===== src/rtl/conv_window_sequencer_if.sv =====
// Signal bundle shared by the pixel source, the window sequencer, the conv datapath and the result consumer.
// master = sequencer side, slave = environment side.
interface conv_window_sequencer_if #(
  parameter int SIZE      = 3,
  parameter int WIDTH_BIT = 8,
  parameter int IMG_W     = 28,
  parameter int IMG_H     = 28
);
  localparam int RW = $clog2(IMG_H);
  localparam int CW = $clog2(IMG_W);

  logic                                     start;
  logic signed [WIDTH_BIT-1:0]              pix_in;
  logic                                     pix_valid;
  logic                                     pix_ready;
  logic [SIZE-1:0][SIZE-1:0][WIDTH_BIT-1:0] win_out;
  logic signed [WIDTH_BIT-1:0]              conv_result;
  logic signed [WIDTH_BIT-1:0]              res_out;
  logic [RW-1:0]                            res_row;
  logic [CW-1:0]                            res_col;
  logic                                     res_valid;
  logic                                     res_ready;
  logic                                     busy;
  logic                                     done;

  modport master (
    input  start, pix_in, pix_valid, conv_result, res_ready,
    output pix_ready, win_out, res_out, res_row, res_col, res_valid, busy, done
  );
  modport slave (
    output start, pix_in, pix_valid, conv_result, res_ready,
    input  pix_ready, win_out, res_out, res_row, res_col, res_valid, busy, done
  );
endinterface


===== src/rtl/conv_window_sequencer.sv =====
// Raster-order pixel stream -> sliding SIZE x SIZE window (SIZE-1 line buffers) -> registered,
// position-tagged conv results on a valid/ready port.
module conv_window_sequencer #(
  parameter int SIZE      = 3,
  parameter int WIDTH_BIT = 8,
  parameter int IMG_W     = 28,
  parameter int IMG_H     = 28
) (
  input logic                     clock,
  input logic                     reset,
  conv_window_sequencer_if.master bus
);
  localparam int RW = $clog2(IMG_H);
  localparam int CW = $clog2(IMG_W);
  localparam logic [CW-1:0] C_LAST = CW'(IMG_W-1);
  localparam logic [RW-1:0] R_LAST = RW'(IMG_H-1);
  localparam logic [CW-1:0] C_MIN  = CW'(SIZE-1);
  localparam logic [RW-1:0] R_MIN  = RW'(SIZE-1);

  typedef enum logic [1:0] {IDLE, RUN, FLUSH, DONE} state_t;
  state_t state, state_nx;

  logic [RW-1:0] r, pend_row, res_row_q;
  logic [CW-1:0] c, pend_col, res_col_q;
  logic          pend, rv, acc, cap, win_ok;
  logic [WIDTH_BIT-1:0]                     lb [SIZE-1][IMG_W];
  logic [SIZE-1:0][WIDTH_BIT-1:0]           newcol;
  logic [SIZE-1:0][SIZE-1:0][WIDTH_BIT-1:0] win;
  logic signed [WIDTH_BIT-1:0]              res_q;

  // Stall input only when a pending window cannot be moved into a blocked output register.
  assign bus.pix_ready = (state == RUN) && !(pend && rv && !bus.res_ready);
  assign acc           = bus.pix_valid && bus.pix_ready;
  assign cap           = pend && (!rv || bus.res_ready);
  assign win_ok        = (r >= R_MIN) && (c >= C_MIN);

  assign bus.win_out   = win;
  assign bus.res_out   = res_q;
  assign bus.res_row   = res_row_q;
  assign bus.res_col   = res_col_q;
  assign bus.res_valid = rv;
  assign bus.busy      = (state == RUN);
  assign bus.done      = (state == DONE);

  always_ff @(posedge clock) begin
    if (reset) state <= IDLE;
    else       state <= state_nx;
  end

  always_comb begin
    state_nx = state;
    case (state)
      IDLE:    if (bus.start) state_nx = RUN;
      RUN:     if (acc && r == R_LAST && c == C_LAST) state_nx = FLUSH;
      FLUSH:   if (!pend && (!rv || bus.res_ready)) state_nx = DONE;
      DONE:    state_nx = IDLE;
      default: state_nx = IDLE;
    endcase
  end

  // New rightmost window column: oldest line buffer row first, live pixel last.
  always_comb begin
    newcol = '0;
    for (int k = 0; k < SIZE-1; k++) newcol[k] = lb[k][c];
    newcol[SIZE-1] = bus.pix_in;
  end

  always_ff @(posedge clock) begin
    if (acc) begin
      for (int k = 0; k < SIZE-2; k++) lb[k][c] <= lb[k+1][c];
      lb[SIZE-2][c] <= bus.pix_in;
    end
  end

  always_ff @(posedge clock) begin
    if (reset) begin
      r         <= '0;
      c         <= '0;
      pend      <= 1'b0;
      pend_row  <= '0;
      pend_col  <= '0;
      win       <= '0;
      res_q     <= '0;
      res_row_q <= '0;
      res_col_q <= '0;
      rv        <= 1'b0;
    end else begin
      if (state == IDLE && bus.start) begin
        r <= '0;
        c <= '0;
      end
      if (acc) begin
        c <= (c == C_LAST) ? '0 : c + CW'(1);
        if (c == C_LAST) r <= r + RW'(1);
        for (int i = 0; i < SIZE; i++) win[i] <= {newcol[i], win[i][SIZE-1:1]};
        if (win_ok) begin
          pend_row <= r - R_MIN;
          pend_col <= c - C_MIN;
        end
      end
      // Windows straddling a row wrap or the first SIZE-1 rows never set pend.
      if (acc && win_ok) pend <= 1'b1;
      else if (cap)      pend <= 1'b0;
      if (cap) begin
        res_q     <= bus.conv_result;
        res_row_q <= pend_row;
        res_col_q <= pend_col;
        rv        <= 1'b1;
      end else if (rv && bus.res_ready) begin
        rv <= 1'b0;
      end
    end
  end
endmodule

===== src/flat_wrapper.sv =====
// flat-port wrapper written by rule: the top's interface ports become plain ports
module conv_window_sequencer_flat 
#(
  parameter int SIZE      = 3,
  parameter int WIDTH_BIT = 8,
  parameter int IMG_W     = 28,
  parameter int IMG_H     = 28
)
  (clock, reset, bus_start, bus_pix_in, bus_pix_valid, bus_conv_result, bus_res_ready, bus_pix_ready, bus_win_out, bus_res_out, bus_res_row, bus_res_col, bus_res_valid, bus_busy, bus_done);
  conv_window_sequencer_if #(.SIZE(SIZE), .WIDTH_BIT(WIDTH_BIT), .IMG_W(IMG_W), .IMG_H(IMG_H)) bus_i ();
  input logic clock;
  input logic reset;
  input wire logic [$bits(bus_i.start)-1:0] bus_start;
  input wire logic [$bits(bus_i.pix_in)-1:0] bus_pix_in;
  input wire logic [$bits(bus_i.pix_valid)-1:0] bus_pix_valid;
  input wire logic [$bits(bus_i.conv_result)-1:0] bus_conv_result;
  input wire logic [$bits(bus_i.res_ready)-1:0] bus_res_ready;
  output wire logic [$bits(bus_i.pix_ready)-1:0] bus_pix_ready;
  output wire logic [$bits(bus_i.win_out)-1:0] bus_win_out;
  output wire logic [$bits(bus_i.res_out)-1:0] bus_res_out;
  output wire logic [$bits(bus_i.res_row)-1:0] bus_res_row;
  output wire logic [$bits(bus_i.res_col)-1:0] bus_res_col;
  output wire logic [$bits(bus_i.res_valid)-1:0] bus_res_valid;
  output wire logic [$bits(bus_i.busy)-1:0] bus_busy;
  output wire logic [$bits(bus_i.done)-1:0] bus_done;
  assign bus_i.start = bus_start;
  assign bus_i.pix_in = bus_pix_in;
  assign bus_i.pix_valid = bus_pix_valid;
  assign bus_i.conv_result = bus_conv_result;
  assign bus_i.res_ready = bus_res_ready;
  assign bus_pix_ready = bus_i.pix_ready;
  assign bus_win_out = bus_i.win_out;
  assign bus_res_out = bus_i.res_out;
  assign bus_res_row = bus_i.res_row;
  assign bus_res_col = bus_i.res_col;
  assign bus_res_valid = bus_i.res_valid;
  assign bus_busy = bus_i.busy;
  assign bus_done = bus_i.done;
  conv_window_sequencer #(.SIZE(SIZE), .WIDTH_BIT(WIDTH_BIT), .IMG_W(IMG_W), .IMG_H(IMG_H)) u_core (.clock(clock), .reset(reset), .bus(bus_i));
endmodule

===== config.mk =====
export PLATFORM = asap7
export DESIGN_NAME = conv_window_sequencer_flat
export DESIGN_NICKNAME = d
export VERILOG_FILES = /design/src/rtl/conv_window_sequencer_if.sv /design/src/rtl/conv_window_sequencer.sv /design/src/flat_wrapper.sv
export SDC_FILE = /design/constraint.sdc
export NUM_CORES = 1
export LEC_CHECK = 0
export BUFFER_PORTS_ARGS = -buffer_cell BUFx2_ASAP7_75t_R
export CAP_MARGIN = 10
export CORE_MARGIN = 1.5
export CORE_UTILIZATION = 57
export CORNER = TC
export CTS_BUF_LIST = BUFx8_ASAP7_75t_R
export CTS_CLUSTER_SIZE = 30
export DETAILED_ROUTE_END_ITERATION = 7
export MAX_ROUTING_LAYER = M5
export PLACE_DENSITY = 0.83
export SYNTH_ARGS = -nofsm -noshare
export SYNTH_HDL_FRONTEND = slang
export SYNTH_SLANG_ARGS = --single-unit

===== constraint.sdc =====
# times in ps, capacitances in fF
create_clock -name clock -period 530 [get_ports clock]
set_clock_uncertainty 15 [all_clocks]
set_input_delay 53 -clock clock [delete_from_list [all_inputs] [get_ports clock]]
set_output_delay 53 -clock clock [all_outputs]
set_load 10 [all_outputs]

==> out/qor.yml, run 1 <==
insertion_delay_ps: 92
cap_viol_max_count: 0
cts-resized-gates: 0
p_total_w: 0.00260
drt_iter0_drc: 837
worstPathMaxFanout: 80
end_kind: "flop"
fp.dieW_um: 28.6
yosys-top-cells-count: "DFFHQNx1, AO21x1, NAND2x1"
htreeDepth: 3
hold_ws_ps: 14.7
startpoint_type: "flop"
io_buffers: 114
post-route-drc-count: 0
drt-wirelength-per-cell_um: 2.64
diodes: 0
ir_worst_vdd_mv: 2.93
cts_tree: "built"
cts_setup_buffers: 0
cts.sinks: 562
ys_ff_latch: 562
wl_um: 8600
worstPathRequired_ps: 590
syn_avg_cell_area_um2: 0.125
status: "complete, no violations"
ys_warn_count: 1
postRouteAntennaNets: 0
power.density_nw_per_um2: 6650
routabilityCongestion: 0.671
arrival_ps: 565
gr-total-overflow: 0
rsz0062_at_grt: "no"
design.core.area_um2: 650
fin_area_um2: 391
dr.pass1.iters: 4
hold_viol: 0
hpwl_um: 5600
slew_violations: 0
yosysMostFrequentCell: "DFFHQNx1"
timing.final.crit_share: 0.952
async_flop_share: 0
path_clk_slew_ps: 16
max_clock_freq_mhz: 1980
groute.usage.overall: 0.159
die_area_um2: 819
viasPerCell: 8.16
ys.flop_type: "DFFHQNx1"
synth_cell_types: 30
netlist_area_um2: 374
slew_headroom: 0.370
first_global_vias: 23615
dpl_cell_area_um2: 375
tightest_slew_ps: 202
ys_top_cells_by_area: "DFFHQNx1, OA211x2, AO21x1"
top_level_ports: 115
cts_buffers: 67
yosysSeqAreaShare: 0.438
leakage_nw: 403
clockBufferDepth: 3
timing.final.crit_period_ps: 505
syn_inst: 2990
final_core_util: 0.601
mappedNetlistNets: 3011
fp.dieH_um: 28.6
setup_viol: 0
placementRows: 94
regArea_um2: 164
syn_to_final_growth_pct: 4.39
min_path_type: "in2reg"
multi_input_area_um2: 174
start_util: 0.576
crit_type: "reg2reg"
grt_max_degree: 117
num_vias: 26652
setup_tns_ps: 0
nets: 3008
cts_root_buf: "BUFx8"
yosysTopAreaCell: "DFFHQNx1"
drive_above_1_share: 0.301
grt_pass1_wl_um: 13000
synth_top_area_frac: 0.438
fillers: 3098
[state kept, by name, indices dropped and copies added, names as in the netlist]
register,cells
u_core.bus.res_row,5
u_core.bus.res_col,5
u_core.c,5
u_core.r,5
u_core.bus.res_out,8
u_core.state,2
u_core.bus.win_out,72
u_core.pend_col,5
u_core.lb,448
u_core.bus.res_valid,1
u_core.pend,1
u_core.pend_row,5
[metal layers]
layer,wire length (um),GRT usage
M2,3110,0.287
M3,4140,0.247
M4,1080,0.0308
M5,273,0.0279
M6,0,-
M7,0,-
[cell usage in the layout, fill, tap and decap left out, drive strengths merged, types with 3 or more instances in the layout]
cell type,Yosys,routed
AND2,80,80
NOR2,164,164
NAND2,397,397
OR4,25,25
XNOR2,3,3
OR2,19,19
AO21,399,399
OAI21,5,5
OA21,226,226
AND3,125,125
OA211,307,307
AOI21,6,6
OR3,66,66
DFFHQN,562,562
BUF,258,261
AO32,4,4
INV,334,370
[cell type report]
type | instances | area share
clock buffer | 75 | 0.0336
clock inverter | 36 | 0.00433
inverter | 334 | 0.0375
multi-input combinational | 1836 | 0.446
sequential | 562 | 0.420
tap | 236 | 0.0176
timing repair buffer | 186 | 0.0410
[path summary, 6_finish.rpt]
path | start | to | slack, ps | cells past startpoint
setup / recovery | u_core.c[0]$_SDFFE_PP0P_ | u_core.lb[0][134]$_DFFE_PP_ | 25 | 7
hold / removal | bus_conv_result[7] | u_core.bus.res_out[7]$_SDFFE_PP0P_ | 15 | 4
setup reg to reg | u_core.c[0]$_SDFFE_PP0P_ | u_core.lb[0][134]$_DFFE_PP_ | 25 | 7
hold reg to reg | u_core.lb[0][378]$_DFFE_PP_ | u_core.lb[0][378]$_DFFE_PP_ | 50 | 2
[cell families after synthesis]
logic type,after synthesis,share of synthesized area
xor gates and xnor gates,4,0.00171
and+or+nand+nor,882,0.208
buffers and inverters,592,0.0961
AOI/OAI and AO/OA,950,0.256
DFF,562,0.438
[per-stage QoR]
step | worst slack (ps) | std cells
2_1_floorplan | 171 | 2990
3_3_place_gp | 82.8 | 3142
3_5_place_dp | 78.9 | 3142
4_1_cts | 73.2 | 3265
5_1_grt | 25.4 | 3265
6_report | 25.5 | 3265
[power breakdown]
part | total (W) | switching [W] | internal, W
registers | 0.00135 | 0.0000298 | 0.00132
logic | 0.000313 | 0.000184 | 0.000129
clock network | 0.000930 | 0.000439 | 0.000491
total | 0.00260 | 0.000653 | 0.00194
[repair_timing]
action / CTS / global route
endpoints found under the hold margin: 17 / 0
hold buffers: 12 / 0
endpoints found under the setup margin: 0 / 0
[critical path, stage by stage (launching register included)]
cell      delay (ps)
DFFHQNx2          66
BUFx10            41
NOR2x1            41
AND5x1            40
BUFx10            29
NAND2x1          127
AND2x2            43
AO21x1            16
(Power assumes the default switching activity.)
==> run 2: changes to the inputs <==
--- a/config.mk
+++ b/config.mk
@@ -7,6 +7,7 @@
 export LEC_CHECK = 0
 export BUFFER_PORTS_ARGS = -buffer_cell BUFx2_ASAP7_75t_R
 export CAP_MARGIN = 10
+export CORE_ASPECT_RATIO = 0.75
 export CORE_MARGIN = 1.5
 export CORE_UTILIZATION = 57
 export CORNER = TC
==> out/qor.yml, run 2 (synthesized netlist as in run 1, its figures left out) <==
max_clock_freq_mhz: 2060  # +3.8%
routed-wl-m3_um: 3950  # -4.6%
fp.dieW_um: 32.6  # +14%
place_ws_ps: 80.0  # +1.12 ps
fillers: 3069  # -0.94%
path_buf_inv: 1  # -1
wl_um: 8640  # +0.41%
layout_setup_ws_ps: 43.9  # +18.5 ps
slew_violations: 0  # unchanged
cts_buffers: 59  # -12%
wl_m2_um: 3100  # -0.39%
syn_to_final_growth_pct: 4.08
final_cell_mix: "DFFHQNx1, AO21x1, NAND2x1"
cp_slowest_stage_delay_ps: 86  # -41 ps
critPathCapture: "u_core.lb[0][145]$_DFFE_PP_"
top_register: "u_core.lb"
htreeDepth: 2  # -1
slew_headroom: 0.285  # -0.0853
startpoint_type: "flop"
dr.pass1.iters: 5  # +1
drive_above_1_share: 0.301  # about the same
groute.usage.overall: 0.159  # about the same
r2r_start: "u_core.c[1]$_SDFFE_PP0P_"
hold_viol: 0  # unchanged
diodes: 0  # unchanged
cap_viol_max_count: 0  # unchanged
grt_pass1_wl_um: 13000  # +0.26%
hpwl_um: 5660  # +1.2%
path_delay_family: "compound AO/OA/AOI/OAI gates"
tightest_slew_ps: 229  # +27.3 ps
cts_tree: "built"
cts.sinks: 562  # unchanged
top_level_ports: 115  # unchanged
arrival_ps: 556  # -9 ps
path_clk_slew_ps: 17  # about the same
r2r-end: "u_core.lb[0][145]$_DFFE_PP_"
design.core.area_um2: 646  # -0.56%
insertion_delay_ps: 94  # +2 ps
end_kind: "flop"
worstPathRequired_ps: 599  # +10 ps
fp.dieH_um: 25.2  # -12%
first_global_vias: 23661  # +0.19%
num_vias: 26851  # +0.75%
crit_top_cell: "OA211x2"
post-route-drc-count: 0  # unchanged
rsz0062_at_grt: "no"
cts_setup_buffers: 0  # unchanged
status: "complete, no violations"
min_path_type: "in2reg"
leakage_nw: 402  # -0.27%
die_area_um2: 821  # +0.20%
crit_type: "reg2reg"
timing.final.crit_period_ps: 486  # -18.5 ps
reg2reg_setup_slack_ps: 44  # +18 ps
placementRows: 81  # -14%
io_buffers: 114  # unchanged
worstSetupStartpoint: "u_core.c[1]$_SDFFE_PP0P_"
worstRegToRegCells: 6  # -1
drt_iter0_drc: 785  # -6.2%
timing.final.crit_share: 0.917  # -0.0348
nets: 2993  # -0.50%
gr-total-overflow: 0  # unchanged
setup_viol: 0  # unchanged
critical_path_depth: 6  # -1
cts_root_buf: "BUFx8"
worstHoldStart: "bus_res_ready"
drt-wirelength-per-cell_um: 2.68  # +1.8%
routabilityCongestion: 0.674  # +0.43%
viasPerCell: 8.34  # +2.2%
final_common_cell: "DFFHQNx1"
setup_tns_ps: 0  # unchanged
ir_worst_vdd_mv: 2.53  # -14%
top_layer: "M5"
largest_reg_flops: 448  # unchanged
worstPathMaxFanout: 97  # +21%
postRouteAntennaNets: 0  # unchanged
grt_max_degree: 117  # unchanged
m4WireLength_um: 1330  # +22%
path_cells: "BUFx10, OA211x2, OA21x2, OR4x1, OA211x2, AO21x1"
start_util: 0.579  # +0.00324
cp_slowest_cell: "DFFHQNx3"
clockBufferDepth: 3  # unchanged
power.density_nw_per_um2: 6780  # +2.0%
## run 2: worst min-delay path by stage
stage / slack (ps) / cells past startpoint / end
after floorplan: 48 / 2 / u_core.lb[0][138]$_DFFE_PP_
after global placement: 49 / 2 / u_core.lb[0][138]$_DFFE_PP_
after detailed placement: 50 / 2 / u_core.lb[0][233]$_DFFE_PP_
after CTS: 2 / 3 / u_core.r[4]$_SDFF_PP0_
after global routing: 4 / 4 / u_core.pend$_SDFFE_PP0P_
final: 8 / 4 / u_core.pend$_SDFFE_PP0P_
## run 2: layout make-up
type                    instances  area (um^2)  share of cell area
multi-input cells            1836          174               0.448
flip-flops and latches        562          164               0.421
repair buffers                179         15.1              0.0387
inverters                     334         14.6              0.0376
clock buffers                  83         14.5              0.0373
well taps                     203         5.92              0.0152
clock inverters                23         1.05             0.00270
## run 2: tightest hold or removal path, stage by stage
cell	delay (ps)
BUFx2	13
BUFx2	21
OR3x1	27
AOI21x1	14
## run 2: per-stage QoR
stage | area, um^2 | utilization | total power [W] | hold WS, ps | cells
after floorplan | 374 | - | 0.00166 | 48.0 | 2990
after global placement | 373 | 0.578 | 0.00170 | 49.5 | 3103
after detailed placement | 373 | 0.578 | 0.00170 | 49.6 | 3103
after CTS | 389 | 0.603 | 0.00264 | 2.16 | 3220
after global routing | 389 | 0.603 | 0.00269 | 4.15 | 3220
final | 389 | 0.603 | 0.00264 | 7.77 | 3220
## run 2: repair_timing
item	CTS	global route
resized for setup	0	0
setup endpoints to repair	0	0
endpoints found under the hold margin	17	0
hold buffers	11	0
## run 2: routing by layer
metal,global-route usage,up-vias
M7,-,-
M6,-,0
M5,0.0266,0
M4,0.0411,284
M3,0.231,2200
M2,0.298,14456
M1,-,9911
## run 2: power breakdown
part | internal [W] | total, W | leakage, nW | switching [W]
sequential | 0.00132 | 0.00135 | 122 | 0.0000293
clock | 0.000534 | 0.000972 | 20.5 | 0.000438
combinational | 0.000129 | 0.000318 | 259 | 0.000189
==> run 3: changes to the inputs <==
--- a/config.mk
+++ b/config.mk
@@ -15,7 +15,7 @@
 export CTS_CLUSTER_SIZE = 30
 export DETAILED_ROUTE_END_ITERATION = 7
 export MAX_ROUTING_LAYER = M5
-export PLACE_DENSITY = 0.83
+export PLACE_DENSITY = 0.86
 export SYNTH_ARGS = -nofsm -noshare
 export SYNTH_HDL_FRONTEND = slang
 export SYNTH_SLANG_ARGS = --single-unit
==> constraint.sdc (replaced) <==
# times in ps, capacitances in fF
create_clock -name clock -period 435 [get_ports clock]
set_clock_uncertainty 15 [all_clocks]
set_input_delay 43.5 -clock clock [delete_from_list [all_inputs] [get_ports clock]]
set_output_delay 43.5 -clock clock [all_outputs]
set_load 10 [all_outputs]
==> out/qor.yml, run 3 (synthesized netlist as in run 1, its figures left out) <==
status: "finished with violations"
failed_checks: "negative setup slack"
tightest_slew_ps: 204  # -24.6 ps
cts_tree: "built"
slew_violations: 0  # unchanged
die_area_um2: 821  # unchanged
wl_m2_um: 2990  # -3.5%
htreeDepth: 2  # unchanged
diodes: 0  # unchanged
cts_buffers: 58  # -1.7%
routed-wl-m3_um: 3990  # +1.2%
layout_setup_ws_ps: -2.07  # -46.0 ps
placementRows: 81  # unchanged
gr-total-overflow: 0  # unchanged
drt-wirelength-per-cell_um: 2.66  # -0.90%
cp_slowest_cell: "DFFHQNx2"
first_global_vias: 24028  # +1.6%
fillers: 3016  # -1.7%
setup_viol: 2  # +2
top_level_ports: 115  # unchanged
grt_max_degree: 86  # -26%
startpoint_type: "flop"
wl_um: 8640  # about the same
fin_area_um2: 392  # +0.62%
max_clock_freq_mhz: 2290  # +11%
hpwl_um: 5720  # +0.99%
p_total_w: 0.00312  # +18%
ir_worst_vdd_mv: 3.43  # +36%
arrival_ps: 506  # -49 ps
timing.final.crit_share: 1.00  # +0.0876
start_util: 0.579  # unchanged
slew_headroom: 0.362  # +0.0769
crit_type: "reg2reg"
path_buf_inv: 2  # +1
dpl_cell_area_um2: 377  # +0.96%
hold_viol: 0  # unchanged
worstPathMaxFanout: 55  # -43%
top_register: "u_core.lb"
nets: 3033  # +1.3%
place_ws_ps: 23.3  # -56.7 ps
fp.dieW_um: 32.6  # unchanged
cp_slowest_stage_delay_ps: 75  # -11 ps
drive_above_1_share: 0.308  # +0.00645
cts_setup_buffers: 0  # unchanged
viasPerCell: 8.28  # -0.71%
worstHoldStart: "bus_start"
m4WireLength_um: 1410  # +6.5%
final_common_cell: "DFFHQNx1"
groute.usage.overall: 0.160  # +0.000951
path_delay_family: "compound AO/OA/AOI/OAI gates"
routabilityCongestion: 0.675  # +0.27%
design.core.area_um2: 646  # unchanged
io_buffers: 114  # unchanged
drt_iter0_drc: 789  # +0.51%
r2r_start: "u_core.c[0]$_SDFFE_PP0P_"
grt_pass1_wl_um: 13100  # +1.0%
fp.dieH_um: 25.2  # unchanged
leakage_nw: 408  # +1.6%
cts.sinks: 562  # unchanged
cap_viol_max_count: 0  # unchanged
end_kind: "flop"
postRouteAntennaNets: 0  # unchanged
final_cell_mix: "DFFHQNx1, AO21x1, NAND2x1"
largest_reg_flops: 448  # unchanged
syn_to_final_growth_pct: 4.73
multi_input_area_um2: 174  # about the same
power.density_nw_per_um2: 7950  # +17%
path_cells: "INVx2, BUFx6f, OA211x2, OR3x1, AO33x2, OR3x2, OA21x2"
min_path_type: "in2reg"
regArea_um2: 164  # unchanged
rsz0062_at_grt: "no"
worstPathRequired_ps: 504  # -95 ps
clockBufferDepth: 3  # unchanged
post-route-drc-count: 0  # unchanged
num_vias: 26917  # +0.25%
insertion_delay_ps: 93  # -2 ps
timing.final.crit_period_ps: 437  # -49.0 ps
worstSetupStartpoint: "u_core.c[0]$_SDFFE_PP0P_"
path_clk_slew_ps: 18  # about the same
dr.pass1.iters: 5  # unchanged
cts_root_buf: "BUFx8"
[run 3: cell count changes in the layout (fill, tap and decap cells not counted), sizes merged]
cell	before	now
INV	357	360
BUF	262	290
[run 3: final cells by class]
| class | instances | area share |
|---|---|---|
| multi-input cells | 1836 | 0.445 |
| well taps | 203 | 0.0151 |
| flip-flops and latches | 562 | 0.418 |
| repair buffers | 220 | 0.0498 |
| clock buffers | 70 | 0.0313 |
| inverters | 334 | 0.0374 |
| clock inverters | 26 | 0.00301 |
[run 3: what timing repair did]
action | in CTS | in global routing
hold buffers | 22 | 1
gates resized for setup | 0 | 2
endpoints found under the hold margin | 18 | 1
setup endpoints to repair | 0 | 17
[run 3: final timing paths]
path	end	slack (ps)	cells past startpoint
worst min register to register	u_core.lb[0][296]$_DFFE_PP_	50	2
worst max-delay path	u_core.bus.win_out[45]$_SDFFE_PP0P_	-2	7
worst min-delay path	u_core.state[0]$_SDFFE_PP0P_	7	4
worst max register to register	u_core.bus.win_out[45]$_SDFFE_PP0P_	-2	7
[run 3: tightest hold or removal path: stages]
cell	delay, ps
BUFx2	15
BUFx2	18
AO21x1	19
OA211x2	30
[run 3: metal layers]
layer / track usage / share of wire
M2: 0.298 / 0.35
M3: 0.237 / 0.46
M4: 0.0400 / 0.16
M5: 0.0240 / 0.029
M6: - / 0
M7: - / 0
[run 3: metrics by stage]
| step | hold slack [ps] | cells | setup TNS (ps) | util |
|---|---|---|---|---|
| 3_3_place_gp | 49.5 | 3132 | 0 | 0.583 |
| 2_1_floorplan | 48.0 | 2990 | 0 | - |
| 3_5_place_dp | 49.5 | 3132 | 0 | 0.583 |
| 4_1_cts | 0.487 | 3250 | 0 | 0.606 |
| 5_1_grt | 1.05 | 3251 | 0 | 0.607 |
| 6_report | 7.18 | 3251 | -2.16 | 0.607 |
[run 3: power by group]
group	switching, W	internal, W	total, W
registers	0.0000364	0.00161	0.00165
logic	0.000227	0.000167	0.000394
clock network	0.000520	0.000554	0.00107
